## src/rtl/fetch_stage_pkg.sv

```systemverilog
// Shared encodings for the Riscv151 fetch stage: PC select codes, the bubble word and FSM states.
package fetch_stage_pkg;

   localparam logic [1:0]  PcselPlus4 = 2'd0;
   localparam logic [1:0]  PcselAlu   = 2'd1;
   localparam logic [31:0] InstNop    = 32'h0000_0013;

   typedef enum logic [1:0] {
      StBoot = 2'd0,
      StRun  = 2'd1,
      StHeld = 2'd2,
      StKill = 2'd3
   } fetch_state_e;

   // Codes 2 and 3 are reserved and fall through to sequential fetch.
   function automatic logic is_redirect(input logic [1:0] pc_sel);
      return pc_sel == PcselAlu;
   endfunction

endpackage

```

## src/rtl/fetch_pc_gen.sv

```systemverilog
// Next-PC selection and the fetch/decode/execute PC registers.
module fetch_pc_gen #(
   parameter logic [31:0] ResetPc = 32'h0000_2000
) (
   input  logic        clk_i,
   input  logic        rst_ni,
   input  logic        stall_i,
   input  logic        advance_i,
   input  logic        redirect_i,
   input  logic [31:0] alu_target_i,
   output logic [31:0] pc_f_o,
   output logic [31:0] pc_i_o,
   output logic [31:0] pc_x_o
);

   logic [31:0] pc_f_q, pc_f_d;
   logic [31:0] pc_i_q, pc_i_d;
   logic [31:0] pc_x_q, pc_x_d;

   always_comb begin
      pc_f_d = pc_f_q;
      if (!stall_i && redirect_i) begin
         pc_f_d = alu_target_i;
      end else if (advance_i) begin
         pc_f_d = pc_f_q + 32'd4;
      end
      pc_i_d = advance_i ? pc_f_q : pc_i_q;
      pc_x_d = stall_i ? pc_x_q : pc_i_q;
   end

   always_ff @(posedge clk_i or negedge rst_ni) begin
      if (!rst_ni) begin
         pc_f_q <= ResetPc;
         pc_i_q <= '0;
         pc_x_q <= '0;
      end else begin
         pc_f_q <= pc_f_d;
         pc_i_q <= pc_i_d;
         pc_x_q <= pc_x_d;
      end
   end

   assign pc_f_o = pc_f_q;
   assign pc_i_o = pc_i_q;
   assign pc_x_o = pc_x_q;

endmodule

```

## src/rtl/fetch_stage.sv

```systemverilog
// Stage I of the 3-stage pipeline: drives the ICache, inserts bubbles and holds the word on stalls.
module fetch_stage
   import fetch_stage_pkg::*;
#(
   parameter logic [31:0] ResetPc    = 32'h0000_2000,
   parameter logic [31:0] NopInst    = InstNop,
   parameter int unsigned KillCycles = 1
) (
   input  logic        clk_i,
   input  logic        rst_ni,
   input  logic [1:0]  pc_sel_i,
   input  logic [31:0] alu_target_i,
   input  logic        stall_i,
   output logic [31:0] icache_addr_o,
   output logic        icache_re_o,
   input  logic [31:0] icache_dout_i,
   input  logic        icache_stall_i,
   output logic [31:0] inst_o,
   output logic        inst_valid_o,
   output logic [31:0] pc_i_o,
   output logic [31:0] pc_x_o
);

   localparam logic [1:0] KillInit = 2'(KillCycles);

   fetch_state_e state_q;
   logic [31:0]  hold_q;
   logic [1:0]   kill_cnt_q;
   logic         redirect;
   logic         advance;
   logic [31:0]  pc_f;

   assign redirect = !stall_i && is_redirect(pc_sel_i);
   // A held word is already captured, so a not-ready ICache cannot block its release.
   assign advance  = !stall_i && ((state_q == StHeld) || !icache_stall_i);

   fetch_pc_gen #(
      .ResetPc(ResetPc)
   ) u_pc_gen (
      .clk_i       (clk_i),
      .rst_ni      (rst_ni),
      .stall_i     (stall_i),
      .advance_i   (advance),
      .redirect_i  (redirect),
      .alu_target_i(alu_target_i),
      .pc_f_o      (pc_f),
      .pc_i_o      (pc_i_o),
      .pc_x_o      (pc_x_o)
   );

   assign icache_addr_o = pc_f;
   assign icache_re_o   = !stall_i;

   always_comb begin
      inst_o       = NopInst;
      inst_valid_o = 1'b0;
      unique case (state_q)
         StBoot, StKill: begin
            inst_o       = NopInst;
            inst_valid_o = 1'b0;
         end
         StRun: begin
            inst_o       = icache_stall_i ? NopInst : icache_dout_i;
            inst_valid_o = !icache_stall_i;
         end
         StHeld: begin
            inst_o       = hold_q;
            inst_valid_o = 1'b1;
         end
         default: ;
      endcase
   end

   // A stall that lands while the ICache is still busy stays in RUN: nothing valid to capture,
   // and the outstanding word is picked up once the ICache delivers it.
   always_ff @(posedge clk_i or negedge rst_ni) begin
      if (!rst_ni) begin
         state_q    <= StBoot;
         hold_q     <= NopInst;
         kill_cnt_q <= '0;
      end else if (stall_i) begin
         if (state_q == StRun && !icache_stall_i) begin
            state_q <= StHeld;
            hold_q  <= icache_dout_i;
         end
      end else if (redirect) begin
         state_q    <= StKill;
         kill_cnt_q <= KillInit;
      end else begin
         unique case (state_q)
            StBoot: if (!icache_stall_i) state_q <= StRun;
            StRun:  ;
            StHeld: state_q <= StRun;
            StKill: begin
               if (!icache_stall_i) begin
                  kill_cnt_q <= kill_cnt_q - 2'd1;
                  if (kill_cnt_q <= 2'd1) state_q <= StRun;
               end
            end
            default: state_q <= StBoot;
         endcase
      end
   end

endmodule

```

## config.mk

```make
export PLATFORM = ihp-sg13g2
export DESIGN_NAME = fetch_stage
export DESIGN_NICKNAME = d
export VERILOG_FILES = /design/src/rtl/fetch_stage_pkg.sv /design/src/rtl/fetch_pc_gen.sv /design/src/rtl/fetch_stage.sv
export SDC_FILE = /design/constraint.sdc
export NUM_CORES = 1
export LEC_CHECK = 0
export ABC_AREA = 1
export CORE_UTILIZATION = 56
export DETAILED_ROUTE_END_ITERATION = 16
export DONT_BUFFER_PORTS = 1
export PLACE_DENSITY = 0.81
export SKIP_LAST_GASP = 1
export SLEW_MARGIN = 20
export SYNTH_ARGS = -nofsm -noshare
export SYNTH_HDL_FRONTEND = slang
export SYNTH_SLANG_ARGS = --single-unit
```

## constraint.sdc

```tcl
create_clock -name clk_i -period 2 [get_ports clk_i]
set_clock_uncertainty 0.05 [all_clocks]
set_input_delay 0 -clock clk_i [delete_from_list [all_inputs] [get_ports clk_i]]
set_output_delay 0 -clock clk_i [all_outputs]
set_load 0.01 [all_outputs]
```

### Word level (Yosys, flattened, before mapping)

Cells that the tools add are included.

* bitwise operators: 1
* multiplexer cells: 15
* equal/unequal tests: 9
* add/sub/neg operators: 2
* $lt $le $gt $ge: 1
* reductions and logical operators: 15

Operators with widths (number)
* $mux 32: 3
* $pmux 32 s3: 1
* $add 32x3->32 const B: 1
* $mux 2: 9
* $ne 4x3->1 const B: 3
* $pmux 2 s3: 1
* $reduce_and 5->1: 1
* $reduce_bool 5->1: 1
* $eq 2x1->1 const B: 2
* $eq 2x2->1 const B: 2
* $logic_and 1x1->1: 4
* $ne 2x1->1 const B: 2
* $reduce_bool 2->1: 2
* $pmux 1 s3: 1
* $reduce_and 3->1: 1
* $le 2x1->1 const B: 1
* $logic_not 1->1: 2
* $logic_not 2->1: 1
* $reduce_and 2->1: 1
* $reduce_or 2->1: 1
* $sub 2x1->2 const B: 1
* $logic_or 1x1->1: 1
* $not 1->1: 1

* register bits after elaboration: 132
* output and inout bits: 130

### Logic depth before layout (Yosys ltp)

Gate-level depths: netlist of the first run.

* depth in word-level cells: 6
* depth in mapped cells: 15

### Cells and area by module

A second synthesis of the first run with hierarchy kept.

* cells, all modules: 713
* area, all modules: 11356.1 µm²

By module, submodules not included
* fetch_pc_gen: cells an instance 475, area an instance 7789.1 µm², times used 1
* fetch_stage: cells an instance 238, area an instance 3567.0 µm², times used 1

### Least setup slack after synthesis of the first run

OpenSTA, ideal clock, no wires.

* path type: register -> register
* start: register u_pc_gen.pc_f_q[2] (netlist: u_pc_gen.pc_f_o[2])
* end: register u_pc_gen.pc_f_q[31] (netlist: u_pc_gen.pc_f_o[31])
* period minus slack after synthesis: 2012 ps
* path buffers: 0
* slack: -12 ps
* required time: 1826 ps
* arrival: 1838 ps
* stages on the path, launching flop included: 15
* library setup time: 124 ps
* cells stage by stage: dfrbpq_1 -> nand2_2 -> nor3_2 -> nand4_1 -> nor3_2 -> nand4_1 -> nor3_2 -> nand4_1 -> nor3_2 -> nand3_1 -> nor2_2 -> nand3_1 -> nand2_1 -> nand2_1 -> a21oi_1

* longest elaborated chain between the ends: 3

Ends and longest elaborated chain
* start, declared: RTL line fetch_pc_gen.sv:16 `logic [31:0] pc_f_q, pc_f_d;`
* start signal, assigned: RTL line fetch_pc_gen.sv:33 `pc_f_q <= ResetPc;`
* start signal, assigned: RTL line fetch_pc_gen.sv:37 `pc_f_q <= pc_f_d;`
* $add 32x3->32: RTL line fetch_pc_gen.sv:25 `pc_f_d = pc_f_q + 32'd4;`
* $mux 32: RTL line fetch_pc_gen.sv:24 `end else if (advance_i) begin`
* $mux 32: RTL line fetch_pc_gen.sv:22 `if (!stall_i && redirect_i) begin`

No other way between the ends. The select of a mux whose other input is x is not followed.
A chain may end at the register's enable or synchronous reset.

### Worst setup path in the final report of the first run

* start: register u_pc_gen.pc_f_q[3] (netlist: u_pc_gen.pc_f_o[3])
* end: register u_pc_gen.pc_f_q[27] (netlist: u_pc_gen.pc_f_o[27])

The elaborated chain is that of the path after synthesis.

==> impl_metrics.toml, run 1 <==
[outcome]
status = "complete, but fails checks"
violations = "max-fanout violations, negative setup slack"

[die]
taps = 0
io_pins = 200
fp.dieArea_um2 = 30700
die_h_um = 175
core_um2 = 19000
die_w_um = 175
start_util = 0.578
num_rows = 36

[layout]
post-route-util = 0.767
finalNonFillerCells = 859
drive_gt1_frac = 0.0838
diodes = 0
area_delta_synth_final_pct = 32.5
layout.nets = 926
nFillCells = 665

[yosys]
synth_ff_type = "dfrbpq_1"
syn_area_um2 = 11000
synth.most_common_cell = "nand2_1"
ys_warn_count = 1
synth_seq_cells = 132
synth_top_area_share = 0.588
synth_top_cell_by_area = "dfrbpq_1"
yosysSeqAreaShare = 0.588
yosys-top-cells-count = "nand2_1 (159), dfrbpq_1 (132), o21ai_1 (110), inv_1 (85), nand3_1 (38)"
netlist_instances = 661
synth_cell_type_count = 22
syn_nets = 731
yosys-top-cells-area = "dfrbpq_1 (59%), nand2_1 (10%), o21ai_1 (9.1%)"
synth_area_per_cell_um2 = 16.6

[timing]
slew_headroom = 0.847
hold_viol = 0
slew_viol_final = 0
drv_fanout = 3
min_period_ns = 2.14
max_freq_mhz = 467
timing.final.crit_share = 1.07
fin_ws_ns = -0.139
rsz0062_at_grt = "yes"
setup_violations = 8
worst_pin_slew_ns = 0.384

[power]
pwr-share-seq = 0.525
combPwrFrac = 0.166
switchingPower_mw = 2.78
pwr-share-clk = 0.309
internal_power_mw = 8.19
p_sw_frac = 0.254
power_density_nw_per_um2 = 753
vdd_ir_drop_max_mv = 11.6
power_leakage_nw = 429

[clock_network]
clock-sinks = 132
cts_buffers = 49
cts_max_path_buffers = 3
clockRootBuffer = "buf_8"
insertion_delay_ns = 0.37
cts_tree = "built"
clk_pin_slew_ns = 0.03
htree_levels = 5

[global_routing]
grt_max_degree = 133
overflow = 0
antenna_found_initial = 0
grt_pass1_vias = 5531
grt_usage = 0.130
grt_pass1_wl_mm = 44.6

[route]
routedWlPerCell_um = 34.6
drtAntennaViolNets = 0
routed_via_density = 6.76
wl_mm = 29.8
dr.pass1.iters = 5
drt_iter0_drc = 534
drc = 0
num_vias = 5811

[worst_setup_path]
end_kind = "register"
required_ns = 2.19
worstPathMaxFanout = 5
arrival_ns = 2.33
startpoint_type = "register"
path_class = "reg2reg"

[placed_design]
gp_congestion = 0.592
portBuffers = 0
dp.cells = 682
post-dp-hpwl_mm = 17.1

[hold_path]
holdCritPathClass = "in2reg"

[job]
max_cap_viol_count = 0
-- final cells by class --
class	count	area [um^2]	area share
Sequential cell	132	6470	0.444
Multi-Input combinational cell	408	3830	0.263
Clock inverter	4	21.8	0.00149
Timing Repair Buffer	178	2250	0.155
Clock buffer	50	1510	0.104
Inverter	87	483	0.0331
-- worst max-delay path: stages, from the launching register on --
cell	delay, ns
dfrbpq_2	0.18
nand2_2	0.06
nor3_2	0.12
nand4_1	0.19
nor3_2	0.15
nand4_1	0.20
nor3_2	0.12
nand4_1	0.15
nor3_2	0.12
nand3_1	0.17
nor2_2	0.16
buf_1	0.11
nand2_2	0.05
nand2_1	0.04
nand3_1	0.07
nand2_1	0.05
-- layout by cell type (no fill, tap or decap), types with 4 or more instances in the layout --
cell type and n:
nand4_1 4, a22oi_1 8, nor2_1 20, nand2b_1 4, inv_1 88, nand3_1 38, a21oi_1 9, nand2_1 156
nand2_2 4, dfrbpq_1 128, mux2_1 36, dfrbpq_2 4, nor3_2 5, buf_16 19, buf_1 82, o21ai_1 110
buf_8 33, dlygate4sd3_1 93, xnor2_1 6
-- flip-flops by register name (all words and copies together), names as in the netlist --
name and cells:
u_pc_gen.pc_f_o 32, kill_cnt_q 2, state_q 2, u_pc_gen.pc_x_o 32, hold_q 32, u_pc_gen.pc_i_o 32
-- layer usage --
layer	global-route usage	vias up	routed length, um
Metal1	-	2650	-
Metal2	0.357	2844	15800
Metal3	0.177	315	11900
Metal4	0.00958	2	2040
Metal5	0	-	4
-- power groups by stage --
stage,sequential [mW],clock [mW],combinational [mW]
after global routing,5.87,3.54,2.00
after global placement,5.72,0,1.28
after CTS,5.76,3.38,1.66
final,5.77,3.39,1.82
after floorplan,5.51,0,1.02
after detailed placement,5.75,0,1.34
-- stage by stage --
step / cell area [um^2] / total power, mW / hold WS, ns / setup TNS, ns / setup WS, ns
floorplan: 11000 / 6.53 / 0.0315 / 0 / 0.000936
global placement: 11200 / 7.00 / 0.0347 / 0 / 0.0471
detailed placement: 11200 / 7.10 / 0.0371 / -0.0999 / -0.0515
CTS: 14400 / 10.8 / -0.214 / -0.0341 / -0.0269
global route: 14600 / 11.4 / 0.0485 / -2.13 / -0.272
finish: 14600 / 11.0 / 0.0446 / -0.945 / -0.139
-- logic make-up after synthesis --
logic type             Yosys count  share of synthesized area
multiplexers                    36                     0.0594
buffers and inverters          121                     0.0658
AND/OR/NAND/NOR                237                      0.171
AO/OA/AOI/OAI                  129                      0.108
XOR/XNOR                         6                    0.00792
flip-flops                     132                      0.588
-- repair_timing --
item,CTS,global route
pin swaps,1,2
gates resized for setup,4,6
setup buffers,24,3
setup endpoints to repair,7,10
hold endpoints to repair,232,42
hold buffers,92,4
-- path summary, 6_finish.rpt --
kind	end	depth (start not counted)	slack (ns)	from
worst min-delay path	u_pc_gen.pc_f_o[10]$_DFFE_PN0P_	4	0.04	pc_sel_i[1]
min in group asynchronous	hold_q[9]$_DFFE_PN0P_	2	0.32	rst_ni
worst min register to register	hold_q[0]$_DFFE_PN1P_	2	0.24	hold_q[0]$_DFFE_PN1P_
worst max-delay path	u_pc_gen.pc_f_o[27]$_DFFE_PN0P_	15	-0.14	u_pc_gen.pc_f_o[3]$_DFFE_PN0P_
max in group asynchronous	u_pc_gen.pc_i_o[16]$_DFFE_PN0P_	4	1.36	rst_ni
worst max register to register	u_pc_gen.pc_f_o[27]$_DFFE_PN0P_	15	-0.14	u_pc_gen.pc_f_o[3]$_DFFE_PN0P_
Power figures use the tool's default switching activity.
==> run 2: changes to the inputs <==
RECOVER_POWER = 50   (was unset)
==> run 2 against run 1 <==
  * The flow finishes with violations (max-capacitance violations, max-fanout violations, negative setup slack)
  * Die area unchanged
  * Critical endpoint unchanged
  * Critical path type unchanged
  * Largest cell class unchanged
  * Non-clock buffer count did not move
  * Count of clock-buffer cells in the layout unchanged
  * Power about the same
  * Setup slack improved by 0.0051 ns
  * Register-to-register slack about the same
  * Critical path depth unchanged
  * First-iteration DRC count is 2.6% higher
==> impl_metrics.toml, run 2 (synthesis gave the netlist of run 1 again) <==
[global_routing]
use_metal2 = 0.357
grt-busiest-layer = "Metal2"
grt_pass1_vias = 5531
grt_util_metal4 = 0.00958
antenna_found_initial = 0
grt_usage = 0.130
grt_pass1_wl_mm = 44.6
metal3_usage = 0.177
overflow = 0
grt_max_degree = 133

[placed_design]
gp_congestion = 0.592
dp.cells = 682
portBuffers = 0
post-dp-hpwl_mm = 17.1

[timing]
slew_headroom = 0.491
slew_viol_final = 0
drv_fanout = 3
finalSetupTns_ns = -0.925
fin_hold_ws_ns = 0.0472
hold_viol = 0
setup_violations = 8
fin_ws_ns = -0.134
worst_pin_slew_ns = 1.28
max_freq_mhz = 469
timing.final.crit_share = 1.07
min_period_ns = 2.13
rsz0062_at_grt = "yes"

[worst_setup_path]
required_ns = 2.19
end_kind = "register"
crit-reg2reg-launch = "u_pc_gen.pc_f_o[3]$_DFFE_PN0P_"
critPathTopFamily = "simple AND/OR/NAND/NOR gates"
arrival_ns = 2.32
crit_start = "u_pc_gen.pc_f_o[3]$_DFFE_PN0P_"
max_stage_delay_ns = 0.20
slowest_stage = "nand4_1"
worstPathMaxFanout = 5
path_class = "reg2reg"
cp_common_cell = "nor3_2"
path_buf_inv = 1
cp_cell_sequence = "nand2_2 -> nor3_2 -> nand4_1 -> nor3_2 -> nand4_1 -> nor3_2 -> nand4_1 -> nor3_2 -> nand3_1 -> nor2_2 -> buf_1 -> nand2_2 -> nand2_1 -> nand3_1 -> nand2_1"
startpoint_type = "register"

[hold_path]
holdCritPathClass = "in2reg"
hold_start = "pc_sel_i[1]"

[clock_network]
cts_tree = "built"
cts_max_path_buffers = 3
htree_levels = 5
insertion_delay_ns = 0.37
clockRootBuffer = "buf_8"
clock-sinks = 132
cts_buffers = 49
clk_pin_slew_ns = 0.03

[die]
start_util = 0.578
taps = 0
core_um2 = 19000
die_w_um = 175
io_pins = 200
fp.dieArea_um2 = 30700
die_h_um = 175
num_rows = 36

[route]
routed_via_density = 6.73
num_vias = 5784
drtAntennaViolNets = 0
routedWlPerCell_um = 34.6
drt_iter0_drc = 548
dr.pass1.iters = 4
wl_mm = 29.7
drc = 0

[layout]
drive_gt1_frac = 0.0827
area_delta_synth_final_pct = 31.6
layout.nets = 926
finalNonFillerCells = 859
diodes = 0
final_common_cell = "nand2_1"
mostFrequentLayoutCells = "nand2_1 (156), dfrbpq_1 (128), o21ai_1 (110)"

[outcome]
status = "complete, but fails checks"
violations = "max-capacitance violations, max-fanout violations, negative setup slack"

[power]
vdd_ir_drop_max_mv = 11.6
power_density_nw_per_um2 = 758
power_leakage_nw = 432

[job]
max_cap_viol_count = 1
run 2: worst reg2reg max path: stages (launching register included):
cell	delay [ns]
dfrbpq_2	0.18
nand2_2	0.06
nor3_2	0.13
nand4_1	0.19
nor3_2	0.15
nand4_1	0.20
nor3_2	0.12
nand4_1	0.15
nor3_2	0.12
nand3_1	0.17
nor2_2	0.16
buf_1	0.11
nand2_2	0.05
nand2_1	0.04
nand3_1	0.07
nand2_1	0.05
run 2: path summary, 6_finish.rpt:
path | end | slack (ns) | depth (start not counted)
setup / recovery | u_pc_gen.pc_f_o[27]$_DFFE_PN0P_ | -0.13 | 15
hold / removal | u_pc_gen.pc_f_o[10]$_DFFE_PN0P_ | 0.05 | 4
setup reg to reg | u_pc_gen.pc_f_o[27]$_DFFE_PN0P_ | -0.13 | 15
hold reg to reg | hold_q[0]$_DFFE_PN1P_ | 0.24 | 2
max in group asynchronous | u_pc_gen.pc_i_o[16]$_DFFE_PN0P_ | 0.26 | 4
min in group asynchronous | hold_q[9]$_DFFE_PN0P_ | 1.25 | 2
run 2: power by group:
part	switching [mW]	total (mW)	internal [mW]
clock network	1.01	3.39	2.38
registers	0.750	5.77	5.02
logic	1.02	1.81	0.788
run 2: final cells by class:
| cell class | count | area [um^2] |
|---|---|---|
| Inverter | 87 | 483 |
| Multi-Input combinational cell | 408 | 3830 |
| Timing Repair Buffer | 178 | 2150 |
| Clock inverter | 4 | 21.8 |
| Clock buffer | 50 | 1510 |
| Sequential cell | 132 | 6470 |
| Fill cell | 674 | 4540 |
run 2: routing by layer:
layer   routed length [um]  up-vias
Metal1                   -     2650
Metal2               15700     2819
Metal3               11900      315
Metal4                2110        0
Metal5                   0        -
run 2: through the flow:
| stage | total power, mW | setup slack [ns] | area (um^2) | util |
|---|---|---|---|---|
| floorplan | 6.53 | 0.000936 | 11000 | - |
| global placement | 7.00 | 0.0471 | 11200 | 0.587 |
| detailed placement | 7.10 | -0.0515 | 11200 | 0.587 |
| CTS | 10.8 | -0.0269 | 14400 | 0.756 |
| global route | 11.4 | -0.272 | 14500 | 0.761 |
| finish | 11.0 | -0.134 | 14500 | 0.761 |
run 2: what timing repair did:
item / in CTS / in global routing
endpoints found under the hold margin: 232 / 42
hold buffers: 92 / 4
pin swaps: 1 / 2
endpoints found under the setup margin: 7 / 10
setup buffers: 24 / 3
gates resized for setup: 4 / 6
==> run 3: changes to the inputs <==
CORE_UTILIZATION = 65   (was 56)
PLACE_DENSITY = 0.89   (was 0.81)
clock period = 2.6 ns   (was 2 ns; I/O delays follow)
==> run 3 against run 2 <==
  * The run ends with max-capacitance violations, max-fanout violations unresolved
  * First-iteration DRC count decreased by 5.3%
  * Critical path type unchanged
  * Global-route usage grew 0.31 points
  * Largest power group unchanged
  * Highest routed layer is now Metal5
  * Sequential share of layout area increased by 3.5 points
  * Non-clock buffer count is 42 lower
==> impl_metrics.toml, run 3 (synthesis gave the netlist of run 1 again) <==
[outcome]
status = "complete, but fails checks"
violations = "max-capacitance violations, max-fanout violations"

[global_routing]
grt_usage = 0.133
grt_pass1_vias = 5278
grt_max_degree = 133
antenna_found_initial = 0
overflow = 0
grt_pass1_wl_mm = 40.3

[route]
dr.pass1.iters = 5
drtAntennaViolNets = 0
drt_iter0_drc = 519
wl_metal2_mm = 14.9
num_vias = 5592
routedWlPerCell_um = 34.0
drc = 0
wl_metal4_mm = 2.00
wl_mm = 27.7
routed_via_density = 6.85
wl_metal3_mm = 10.8

[timing]
hold_viol = 0
slew_headroom = 0.295
slew_viol_final = 0
max_freq_mhz = 403
fin_ws_ns = 0.119
timing.final.crit_share = 0.954
setup_violations = 0
min_period_ns = 2.48
drv_fanout = 2
finalSetupTns_ns = 0
worst_pin_slew_ns = 1.77
fin_hold_ws_ns = 0.0108

[worst_setup_path]
slowest_stage = "nand4_1"
cp_cell_sequence = "nand2_2 -> nor3_2 -> nand4_1 -> nor3_2 -> nand4_1 -> nor3_2 -> nand4_1 -> nor3_2 -> nand3_1 -> buf_4 -> nor3_1 -> nand2b_1 -> nand3_1 -> nand2_1"
cp_common_cell = "nor3_2"
worstPathMaxFanout = 4
required_ns = 2.86
r2r_cells = 14
max_stage_delay_ns = 0.28
ff2ff_setup_slack_ns = 0.12
end_kind = "register"
path_buf_inv = 1
critPathTopFamily = "simple AND/OR/NAND/NOR gates"
arrival_ns = 2.74
startpoint_type = "register"
path_class = "reg2reg"
crit-reg2reg-launch = "u_pc_gen.pc_f_o[2]$_DFFE_PN0P_"
r2r-end = "u_pc_gen.pc_f_o[30]$_DFFE_PN0P_"

[clock_network]
cts_buffers = 49
cts_resized = 0
clock-sinks = 132
htree_levels = 5
clockRootBuffer = "buf_4"
cts_max_path_buffers = 3
clk_pin_slew_ns = 0.04
insertion_delay_ns = 0.43
cts_tree = "built"

[power]
pwr-share-seq = 0.615
vdd_ir_drop_max_mv = 7.69
power_leakage_nw = 327
combPwrFrac = 0.174
switchingPower_mw = 1.93
pwr-share-clk = 0.211
power_density_nw_per_um2 = 540
internal_power_mw = 5.30
p_sw_frac = 0.267

[hold_path]
holdCritPathClass = "in2reg"
hold_end = "u_pc_gen.pc_f_o[10]$_DFFE_PN0P_"
hold_depth = 5
hold_start = "pc_sel_i[1]"

[die]
num_rows = 34
io_pins = 200
die_h_um = 165
die_w_um = 165
core_um2 = 16700
start_util = 0.660
taps = 0
fp.dieArea_um2 = 27200

[layout]
area_delta_synth_final_pct = 21.8
layout.nets = 884
final_common_cell = "nand2_1"
drive_gt1_frac = 0.0748
diodes = 0
post-route-util = 0.804
mostFrequentLayoutCells = "nand2_1 (159), dfrbpq_1 (132), o21ai_1 (110)"
nFillCells = 561

[placed_design]
gp_congestion = 0.610
portBuffers = 0
post-dp-hpwl_mm = 16.9
place_ws_ns = 0.165

[job]
max_cap_viol_count = 1
run 3: worst max path at each step:
stage                                   start                               to  slack [ns]  cells after the start
6_report       u_pc_gen.pc_f_o[2]$_DFFE_PN0P_  u_pc_gen.pc_f_o[30]$_DFFE_PN0P_        0.12                     14
5_1_grt        u_pc_gen.pc_f_o[5]$_DFFE_PN0P_  u_pc_gen.pc_f_o[31]$_DFFE_PN0P_       -0.04                     15
4_1_cts                               stall_i   u_pc_gen.pc_f_o[5]$_DFFE_PN0P_        0.03                     10
3_5_place_dp   u_pc_gen.pc_f_o[2]$_DFFE_PN0P_  u_pc_gen.pc_f_o[28]$_DFFE_PN0P_        0.16                     14
3_3_place_gp   u_pc_gen.pc_f_o[2]$_DFFE_PN0P_  u_pc_gen.pc_f_o[31]$_DFFE_PN0P_        0.33                     14
2_1_floorplan  u_pc_gen.pc_f_o[2]$_DFFE_PN0P_  u_pc_gen.pc_f_o[31]$_DFFE_PN0P_        0.59                     14
run 3: timing repair:
action,4_1_cts,5_1_grt
setup buffers,0,4
hold buffers,80,6
setup endpoints to repair,0,6
endpoints found under the hold margin,233,138
run 3: per-layer routing:
metal   part of all wire  GRT usage  up-vias
Metal4             0.072    0.00727        6
Metal5            0.0013          0        -
Metal2              0.54      0.369     2701
Metal1                 -          -     2558
Metal3              0.39      0.180      327
run 3: final cells by class:
| type | count | area, um^2 | area share |
|---|---|---|---|
| Clock buffer | 49 | 856 | 0.0639 |
| Clock inverter | 4 | 21.8 | 0.00163 |
| Inverter | 87 | 477 | 0.0356 |
| Multi-Input combinational cell | 408 | 3800 | 0.284 |
| Sequential cell | 132 | 6470 | 0.483 |
| Timing Repair Buffer | 136 | 1770 | 0.132 |
run 3: tightest hold or removal path, stage by stage:
cell,delay (ns)
inv_1,0.02
and3_1,0.14
buf_1,0.18
nand2_1,0.06
o21ai_1,0.04
run 3: per-stage QoR:
stage                     instances  cell area [um^2]  power (mW)
final                           816             13400        7.23
after global placement          668             11000        5.35
after floorplan                 661             11000        5.02
after global routing            816             13400        7.52
after CTS                       801             13200        7.08
after detailed placement        668             11000        5.44
run 3: power by group through the flow:
| stage | Combinational (mW) | Sequential [mW] | Clock [mW] |
|---|---|---|---|
| 5_1_grt | 1.38 | 4.52 | 1.61 |
| 2_1_floorplan | 0.787 | 4.24 | 0 |
| 3_5_place_dp | 1.00 | 4.44 | 0 |
| 4_1_cts | 1.15 | 4.43 | 1.50 |
| 6_report | 1.26 | 4.45 | 1.53 |
| 3_3_place_gp | 0.937 | 4.41 | 0 |
